--- src/rtl/pattern_sequencer_pkg.sv ---
// Shared RGB565 colour constants and pattern-index encodings for the
// pattern sequencer and its lookup table.
package pattern_sequencer_pkg;

  // RGB565 layout: {r[4:0], g[5:0], b[4:0]}
  localparam logic [15:0] RED   = 16'hF800;
  localparam logic [15:0] GREEN = 16'h07E0;
  localparam logic [15:0] BLUE  = 16'h001F;
  localparam logic [15:0] WHITE = 16'hFFFF;
  localparam logic [15:0] BLACK = 16'h0000;

  typedef enum logic [1:0] {
    PAT_CHECKER  = 2'd0,
    PAT_STRIPES  = 2'd1,
    PAT_SOLID    = 2'd2,
    PAT_GRADIENT = 2'd3
  } pattern_e;

endpackage

--- src/rtl/pattern_rom.sv ---
// Combinational test-pattern lookup: maps a pixel coordinate and pattern
// index to an RGB565 colour.
module pattern_rom
  import pattern_sequencer_pkg::*;
(
  input  logic [7:0]  x,
  input  logic [6:0]  y,
  input  logic [1:0]  idx,
  output logic [15:0] color
);

  // Low coordinate bits do not influence any pattern.
  logic unused_bits;
  assign unused_bits = ^{x[2:0], y[0]};

  // Select the colour for the current pixel of the requested pattern.
  always_comb begin
    color = BLACK;
    case (pattern_e'(idx))
      PAT_CHECKER:  color = (x[3] ^ y[2]) ? GREEN : BLUE;
      PAT_STRIPES:  color = x[3] ? GREEN : RED;
      PAT_SOLID:    color = WHITE;
      PAT_GRADIENT: color = {x[7:3], y[6:1], ~x[7:3]};
      default:      color = BLACK;
    endcase
  end

endmodule

--- src/rtl/pattern_sequencer.sv ---
// Test-pattern sequencer feeding an ST7735 driver: detects frame starts
// from the pixel scan, dwells on each pattern for a number of frames,
// accepts manual advance requests, and registers the pixel colour.
module pattern_sequencer
  import pattern_sequencer_pkg::*;
#(
  parameter int unsigned DWELL_FRAMES = 60,
  parameter int unsigned NUM_PATTERNS = 4
) (
  input  logic        clk,
  input  logic        resetn,
  input  logic [7:0]  x,
  input  logic [6:0]  y,
  input  logic        pause,
  input  logic        next_req,
  output logic [15:0] color,
  output logic [1:0]  pattern_idx,
  output logic        frame_tick
);

  localparam logic [7:0] DWELL_LAST = 8'(DWELL_FRAMES - 1);
  localparam logic [1:0] IDX_LAST   = 2'(NUM_PATTERNS - 1);

  logic [7:0]  prev_x;
  logic [6:0]  prev_y;
  logic [7:0]  dwell_cnt;
  logic [1:0]  idx_q;
  logic        pending;

  logic        frame_start;
  logic        consume_req;
  logic        dwell_expire;
  logic        advance;
  logic [1:0]  idx_next;
  logic [15:0] rom_color;

  pattern_rom u_rom (
    .x     (x),
    .y     (y),
    .idx   (idx_q),
    .color (rom_color)
  );

  // Frame-start detection and advance decision for this cycle.
  // A request arriving in the frame-start cycle itself is folded in here so
  // it is consumed immediately rather than left pending.
  always_comb begin
    frame_start  = (x == '0) && (y == '0) && !((prev_x == '0) && (prev_y == '0));
    consume_req  = pending || next_req;
    dwell_expire = !pause && (dwell_cnt == DWELL_LAST);
    advance      = frame_start && (consume_req || dwell_expire);
    idx_next     = (idx_q == IDX_LAST) ? '0 : idx_q + 2'd1;
  end

  // Coordinate history, frame tick and registered pixel colour.
  always_ff @(posedge clk or negedge resetn) begin
    if (!resetn) begin
      prev_x     <= '0;
      prev_y     <= '0;
      frame_tick <= 1'b0;
      color      <= BLACK;
    end else begin
      prev_x     <= x;
      prev_y     <= y;
      frame_tick <= frame_start;
      color      <= rom_color;
    end
  end

  // Dwell counter, pattern index and pending request; all update only at
  // frame starts so a pattern never changes mid-frame.
  always_ff @(posedge clk or negedge resetn) begin
    if (!resetn) begin
      dwell_cnt <= '0;
      idx_q     <= '0;
      pending   <= 1'b0;
    end else if (frame_start) begin
      pending <= 1'b0;
      if (consume_req || dwell_expire) begin
        dwell_cnt <= '0;
      end else if (!pause) begin
        dwell_cnt <= dwell_cnt + 8'd1;
      end
      if (advance) begin
        idx_q <= idx_next;
      end
    end else if (next_req) begin
      pending <= 1'b1;
    end
  end

  assign pattern_idx = idx_q;

endmodule

--- config.mk ---
export PLATFORM = ihp-sg13g2
export DESIGN_NAME = pattern_sequencer
export DESIGN_NICKNAME = d
export VERILOG_FILES = /design/src/rtl/pattern_sequencer_pkg.sv /design/src/rtl/pattern_rom.sv /design/src/rtl/pattern_sequencer.sv
export SDC_FILE = /design/constraint.sdc
export NUM_CORES = 1
export LEC_CHECK = 0
export ABC_AREA = 1
export BUFFER_PORTS_ARGS = -buffer_cell sg13g2_buf_2
export CAP_MARGIN = 10
export CORE_MARGIN = 20
export CORE_UTILIZATION = 25
export DETAILED_ROUTE_END_ITERATION = 10
export PLACE_DENSITY_LB_ADDON = 0.3
export SLEW_MARGIN = 0
export SYNTH_ARGS = -nofsm -noshare
export SYNTH_HDL_FRONTEND = slang
export SYNTH_SLANG_ARGS = --single-unit
--- constraint.sdc ---
create_clock -name clk -period 0.9 [get_ports clk]
set_clock_uncertainty 0.05 [all_clocks]
set_input_delay 0.09 -clock clk [delete_from_list [all_inputs] [get_ports clk]]
set_output_delay 0.09 -clock clk [all_outputs]
set_load 0.02 [all_outputs]
# ---- Word level (Yosys, flattened, before mapping)
# Index checks and enable logic that the tools add are counted.
dict set report word_totals {
  regBits 43
  in_bits 19
  output_inout_bits 19
  word_cells 41
}
dict set report op_classes {
  addsub 2
  eq_ne 5
  muxes 8
  n_bitwise 2
  reduce_logical 17
}
# cell n
set ops {}
lappend ops {{$pmux 16 s4} 1}
lappend ops {{$logic_not 8->1} 2}
lappend ops {{$mux 16} 1}
lappend ops {{$mux 8} 2}
lappend ops {{$logic_not 7->1} 2}
lappend ops {{$mux 11} 1}
lappend ops {{$add 8x1->8 const B} 1}
lappend ops {{$eq 8x6->1 const B} 1}
lappend ops {{$logic_and 1x1->1} 5}
lappend ops {{$not 5->5} 1}
lappend ops {{$eq 2x2->1 const B} 2}
lappend ops {{$reduce_and 2->1} 2}
lappend ops {{$add 2x1->2 const B} 1}
lappend ops {{$eq 2x1->1 const B} 1}
lappend ops {{$logic_not 1->1} 2}
lappend ops {{$logic_not 2->1} 1}
lappend ops {{$logic_or 1x1->1} 2}
lappend ops {{$mux 1} 2}
lappend ops {{$mux 2} 1}
lappend ops {{$ne 2x1->1 const B} 1}
lappend ops {{$reduce_bool 2->1} 1}
lappend ops {{$xor 1x1->1} 1}

# ---- Depth between registers and ports, before layout
# Gate-level depths: netlist of run 1.
dict set report logic_depth {
  word_depth 6
  mapped_depth 9
}

# ---- By module
# Synthesis of run 1 repeated with hierarchy kept, for this count alone.
dict set report hier_totals {
  cells_unflattened 191
  hier_area_um2 3371.2
}
# module instances cells_per_inst area_per_inst_um2 seq_area_each_um2
set modules_own_cells {}
lappend modules_own_cells {pattern_sequencer 1 142 2961.1 2106.5}
lappend modules_own_cells {pattern_rom 1 49 410.1 0.0}

# ---- Least setup slack after synthesis of run 1
# Ideal clock, no wire load.
dict set report synth_timing {
  path_type {reg2reg}
  start {register dwell_cnt[0]}
  end {register dwell_cnt[7]}
  t_arrival_ns 0.763
  t_required_ns 0.730
  path_slack_ns -0.033
  path_stages_with_launch 8
  n_path_buf 0
  cell_sequence {dfrbpq_1 > nand3_1 > nor3_1 > nand2_1 > nand2_1 > nand2_1 > nand3_1 > nand2_1}
}
dict set report synth_via {
  elab_chain_len 5
  elab_cells_between_ends 8
  classes_between {add/sub (1); eq/ne (2); mux (2); reduce/logical (3)}
}
# item line
set synth_lines {}
lappend synth_lines {{start: declaration} pattern_sequencer.sv:26} ;# logic [7:0] dwell_cnt;
lappend synth_lines {{start signal: assignment} pattern_sequencer.sv:82} ;# dwell_cnt <= dwell_cnt + 8'd1;
lappend synth_lines {{branches (longest 5 deep; another with $add 8x1->8)} n/a}
# Parallel ways; which one is timed is not known. The select of a mux whose other input is x is not followed.
# A chain may end at the register's enable or synchronous reset.

# ---- Worst setup path in the final report of run 1
dict set report layout_timing {
  start {register dwell_cnt[1]}
  end {register dwell_cnt[7]}
}
# Same word-level chain as after synthesis.

==> qor.log, run 1 <==
INFO  sta            timing.hold.ws=13.4ps
INFO  floorplan      io-pin-count=38
INFO  min_path       hold_path.startpoint=x[5]
INFO  flow_run       max_cap_viols=0
INFO  worst_setup_path cpLargestDelayFamily=simple AND/OR/NAND/NOR gates
INFO  route          vias_per_std_cell=4.84
INFO  logic_synthesis yosysTopAreaCellShare=0.650
INFO  logic_synthesis yosys_register_bits=43
INFO  pwr            power_switching=0.580mW
INFO  worst_setup_path crit_required=970ps
INFO  placed_design  dpl.hpwl=4810um
INFO  worst_setup_path timing.critical_path.mode_cell=nand3_1
INFO  logic_synthesis synthDominantAreaCellType=dfrbpq_1
INFO  worst_setup_path setup.reg_to_reg.worst_slack=-40ps
INFO  clock_network  tritoncts_num_sinks=43
INFO  sta            finalWorstSetupSlack=-40.0ps
INFO  placed_design  place.port_buffers=37
INFO  finish         num_antenna_cells=0
INFO  logic_synthesis ys_seq_area_frac=0.650
INFO  outcome        violated_checks=negative setup slack
INFO  route          drc=0
INFO  route          routed_wire_length_per_instance=22.1um
INFO  worst_setup_path cp-start-kind=register
INFO  clock_network  clock_latency=230ps
INFO  clock_network  clock_root_buffer=buf_4
INFO  worst_setup_path critPathSlowestCell=dfrbpq_2
INFO  worst_setup_path arrival_time_of_the_worst_setup_path=1010ps
INFO  sta            worst-slew-pin-transition=190ps
INFO  logic_synthesis synth_warnings=1
INFO  route          drt_pass1_iterations=4
INFO  clock_network  cts_made_buffers=9
INFO  logic_synthesis synthDistinctLibCells=21
INFO  logic_synthesis synthesis.area_per_instance=18.1um2
INFO  outcome        status=complete, but fails checks
INFO  worst_setup_path crit_path_max_fanout=4
INFO  sta            max_slew_violation_count=0
INFO  placed_design  routability_driven_placement_congestion_ratio=0.480
INFO  floorplan      n_tap_cell=0
INFO  sta            max_freq=1060MHz
INFO  logic_synthesis syn_area=3240um2
INFO  pwr            power.static_leakage=517nW
INFO  pwr            power.clock.fraction=0.220
INFO  sta            final_min_period_over_clock_period=1.04
INFO  sta            rsz0062_at_grt=true
INFO  worst_setup_path worst_setup_path_end_kind=register
INFO  logic_synthesis synthesis.instances=179
INFO  floorplan      initial_util=0.261
INFO  worst_setup_path critical_path.cell_chain=nand3_1 -> buf_4 -> nor3_2 -> nand3_1 -> nand2_1 -> nand3_1 -> nand2_1
INFO  logic_synthesis most_numerous_cell_in_the_yosys_netlist=dfrbpq_1
INFO  route          drt_iter0_markers=48
INFO  global_routing antenna_found_initial=0
INFO  finish         layout.filler_cells=820
INFO  worst_setup_path critical_path_class=reg2reg
INFO  finish         final_core_util=0.361
INFO  placed_design  placement.setup.worst_slack=-149ps
INFO  logic_synthesis mappedNetlistNets=198
INFO  global_routing grt_use_total=0.0374
INFO  pwr            seqPwrFrac=0.711
INFO  route          ant_nets=0
INFO  clock_network  cts-htree-levels=3
INFO  finish         layoutNonFillerInstCount=288
INFO  floorplan      width_of_the_chip=154um
INFO  sta            finalHoldViolCount=0
INFO  floorplan      floorplan.die_area=23,700um2
INFO  pwr            intPower=3.13mW
INFO  sta            setup_tns=-178ps
INFO  route          drt-total-wl=6380um
INFO  pwr            power_density=827nW/um2
INFO  worst_setup_path timing.critical_path.slowest_cell_delay=200ps
INFO  clock_network  tritoncts=done
INFO  route          dr_total_vias=1,393
INFO  floorplan      fp.dieH=154um
INFO  global_routing grt_pass1_vias=1,489
INFO  placed_design  placedCellCount=255
INFO  pwr            peakVddDrop=8060uV
INFO  logic_synthesis synthFlopType=dfrbpq_1
INFO  pwr            sw_frac_of_total=0.156
INFO  clock_network  cts.reportedPaths.clkPinSlew=50ps
INFO  global_routing grt_max_degree=9
INFO  worst_setup_path worstPathBufferInverterCount=1
INFO  finish         finish.net_count=304
INFO  global_routing grt_first_pass_wirelength=9520um
INFO  min_path       worstHoldPathType=in2reg
INFO  floorplan      area_of_the_core_region=12,400um2
INFO  logic_synthesis synth.cells.most_frequent=43 x dfrbpq_1, 31 x nand2_1, 29 x inv_1
INFO  logic_synthesis post_synth_main_area_contributors=dfrbpq_1 65%, nand2_1 6.9%, o21ai_1 5.0%
INFO  finish         areaGrowthSynthToFinish=38.5%
INFO  pwr            share_comb_of_total_power=0.069
INFO  worst_setup_path worst_r2r_startpoint=dwell_cnt[1]
INFO  clock_network  clk_path_buf_depth=2
INFO  sta            timing.slew.headroom=0.924
INFO  sta            drv_fanout=0
INFO  finish         proportion_of_layout_cells_with_a_drive_suffix_above_1=0.372
INFO  global_routing global_route.overflow_total=0
INFO  worst_setup_path timing.critical_path.from=dwell_cnt[1]
INFO  floorplan      placementRows=29
INFO  sta            setup_viol=8
INFO  sta            final_period_minus_worst_setup_slack=940ps
## through the flow
stage | cell area (um2) | total power, mW
final | 4490 | 3.71
after global routing | 4490 | 3.84
after CTS | 4390 | 3.74
after detailed placement | 3930 | 2.89
after global placement | 3930 | 2.89
after floorplan | 3250 | 2.74
## repair_timing
action | in CTS | in global routing
setup endpoints to repair | 10 | 17
gates resized for setup | 19 | 16
hold endpoints to repair | 15 | 1
setup buffers | 1 | 4
hold buffers | 13 | 1
pin swaps | 7 | 9
## metal layers
metal | track usage | vias to the layer above | wire length (um)
Metal1 | - | 807 | -
Metal2 | 0.0904 | 580 | 3550
Metal3 | 0.0624 | 6 | 2800
Metal4 | 0 | 0 | 28
Metal5 | 0 | - | 0
## state kept, by name, summed over array words and instances (netlist names)
| register | count |
|---|---|
| prev_y | 7 |
| frame_tick | 1 |
| dwell_cnt | 8 |
| prev_x | 8 |
| pending | 1 |
| pattern_idx | 2 |
| color | 16 |
## kinds of logic after synthesis
logic type                after synthesis  share of synthesized area
AOI/OAI and AO/OA                      21                     0.0616
xor gates and xnor gates                7                     0.0314
buffers and inverters                  31                     0.0543
DFF                                    43                      0.650
and+or+nand+nor                        77                      0.202
## layout make-up
class	instances	area (um2)	area share
clock buffers	9	131	0.0291
clock inverters	5	27.2	0.00607
inverters	30	183	0.0409
multi-input cells	105	1040	0.233
flip-flops and latches	43	2120	0.472
repair buffers	96	985	0.220
## worst register-to-register path: cells and delay by family (launching register included)
family	cells	stage delay (ps)
flip-flops	1	200
AND/OR/NAND/NOR	6	480
buffers and inverters	1	100
## power by group through the flow
stage          Combinational (mW)  Clock (mW)  Sequential, mW
6_report                    0.254       0.818            2.64
5_1_grt                     0.280       0.921            2.64
4_1_cts                     0.256       0.844            2.64
3_5_place_dp                0.219           0            2.67
3_3_place_gp                0.221           0            2.67
2_1_floorplan              0.0455           0            2.69
## worst paths after layout
kind,end,cells past startpoint
max,dwell_cnt[7],7
min,color[13],3
max reg2reg,dwell_cnt[7],7
min reg2reg,pattern_idx[1],2
max in group asynchronous,color[3],3
min in group asynchronous,prev_y[5],1
## cells in the final DEF, fill, tap and decap left out, types with 10 or more instances in the layout
master          n
buf_1          34
buf_2          41
buf_4          12
dfrbpq_1       38
dlygate4sd3_1  14
inv_1          26
nand2_1        19
nand2_2        16
nand3_1        10
nor2_2         15
o21ai_1        18
Note: power is estimated with default switching activity, not from simulation.
==> run 2: changes to the inputs <==
Settings changed: CTS_CLUSTER_DIAMETER from default to 80, SKIP_CTS_REPAIR_TIMING from default to 1.
==> qor.log, run 2 (synthesis gave the netlist of run 1 again) <==
INFO  outcome        status=complete, but fails checks
INFO  outcome        violated_checks=negative setup slack
INFO  route          drt_iter0_markers=53
INFO  pwr            power=3.71mW
INFO  finish         max_reg_flops=16
INFO  sta            timing.slew.headroom=0.926
INFO  floorplan      io-pin-count=38
INFO  worst_setup_path critical_path_class=reg2reg
INFO  worst_setup_path crit_required=970ps
INFO  placed_design  placement.setup.worst_slack=-149ps
INFO  finish         layoutNonFillerInstCount=284
INFO  floorplan      width_of_the_chip=154um
INFO  route          vias_per_std_cell=4.93
INFO  route          drt-total-wl=6230um
INFO  floorplan      fp.dieH=154um
INFO  floorplan      floorplan.die_area=23,700um2
INFO  finish         final_cell_mix=41 x buf_2, 38 x dfrbpq_1, 32 x buf_1
INFO  finish         proportion_of_layout_cells_with_a_drive_suffix_above_1=0.359
INFO  sta            finalWorstSetupSlack=-47.9ps
INFO  finish         largest-register=color
INFO  clock_network  clock_latency=230ps
INFO  pwr            peakVddDrop=5950uV
INFO  floorplan      initial_util=0.261
INFO  sta            worst-slew-pin-transition=184ps
INFO  clock_network  clk_path_buf_depth=2
INFO  sta            setup_viol=8
INFO  route          routed_wire_length_per_instance=21.9um
INFO  global_routing antenna_found_initial=0
INFO  placed_design  place.port_buffers=37
INFO  sta            max_slew_violation_count=0
INFO  pwr            power_density=840nW/um2
INFO  finish         mostFrequentLayoutCell=buf_2
INFO  route          ant_nets=0
INFO  global_routing grt_max_degree=9
INFO  worst_setup_path setup.reg_to_reg.worst_slack=-50ps
INFO  route          drc=0
INFO  clock_network  cts.reportedPaths.clkPinSlew=50ps
INFO  sta            max_freq=1050MHz
INFO  finish         areaGrowthSynthToFinish=36.2%
INFO  floorplan      area_of_the_core_region=12,400um2
INFO  flow_run       max_cap_viols=0
INFO  global_routing grt_first_pass_wirelength=9140um
INFO  worst_setup_path crit_path_max_fanout=3
INFO  finish         reg.largest.list=color x16, dwell_cnt x8, prev_x x8
INFO  finish         layout.filler_cells=826
INFO  global_routing global_route.overflow_total=0
INFO  sta            setup_tns=-233ps
INFO  min_path       worstHoldPathType=in2reg
INFO  sta            rsz0062_at_grt=true
INFO  finish         final_core_util=0.355
INFO  sta            final_period_minus_worst_setup_slack=948ps
INFO  global_routing grt_use_total=0.0361
INFO  sta            final_min_period_over_clock_period=1.05
INFO  placed_design  dpl.hpwl=4810um
INFO  global_routing grt_pass1_vias=1,430
INFO  placed_design  placedCellCount=255
INFO  clock_network  cts-htree-levels=3
INFO  finish         num_antenna_cells=0
INFO  finish         finish.net_count=300
INFO  pwr            power.static_leakage=521nW
INFO  floorplan      placementRows=29
INFO  clock_network  clock_root_buffer=buf_4
INFO  sta            finalHoldViolCount=0
INFO  worst_setup_path worst_setup_path_end_kind=register
INFO  finish         finish.instance_area=4410um2
INFO  sta            drv_fanout=0
INFO  placed_design  place_area=3930um2
INFO  worst_setup_path cp-start-kind=register
INFO  clock_network  tritoncts=done
INFO  placed_design  routability_driven_placement_congestion_ratio=0.480
INFO  clock_network  cts_made_buffers=9
INFO  worst_setup_path arrival_time_of_the_worst_setup_path=1010ps
INFO  route          dr_total_vias=1,401
INFO  route          drt_pass1_iterations=4
INFO  sta            timing.hold.ws=13.6ps
INFO  floorplan      n_tap_cell=0
INFO  clock_network  tritoncts_num_sinks=43
[run 2: cell count changes in the layout (fill, tap and decap cells not counted), sizes merged]
cell	previous run	this run
dlygate4sd3	14	13
buf	91	88
[run 2: path summary, 6_finish.rpt]
check                              from      endpoint  depth (start not counted)
hold reg to reg            dwell_cnt[2]  dwell_cnt[2]                          2
setup / recovery              prev_y[0]  dwell_cnt[7]                          9
max in group asynchronous        resetn     color[13]                          3
setup reg to reg              prev_y[0]  dwell_cnt[7]                          9
hold / removal                     x[5]     color[13]                          3
min in group asynchronous        resetn     prev_y[5]                          1
[run 2: worst max-delay path, cell delays in order (launching register included)]
cell and delay (ps):
dfrbpq_1 180, inv_1 40, nand2_2 40, nor2_2 30, nand2_2 30, nor2_2 40, nor3_2 150, buf_1 140
nand3_1 90, nand2_1 40
[run 2: layer usage]
layer / GRT usage / part of all wire / wire, um / vias to the layer above
Metal1: - / - / - / 800
Metal2: 0.0864 / 0.54 / 3390 / 585
Metal3: 0.0608 / 0.45 / 2800 / 16
Metal4: 0 / 0.0063 / 39 / 0
Metal5: 0 / 0 / 0 / -
[run 2: report_power, final]
group	switching [mW]	internal [mW]	total [mW]
combinational	0.133	0.120	0.254
sequential	0.0131	2.62	2.64
clock	0.429	0.384	0.814
total	0.576	3.13	3.71
[run 2: cell type report]
type	count	area, um2	area share
sequential	43	2120	0.479
multi-input combinational	105	1030	0.234
timing repair buffer	92	922	0.209
inverter	30	185	0.0419
clock buffer	9	131	0.0296
clock inverter	5	27.2	0.00617
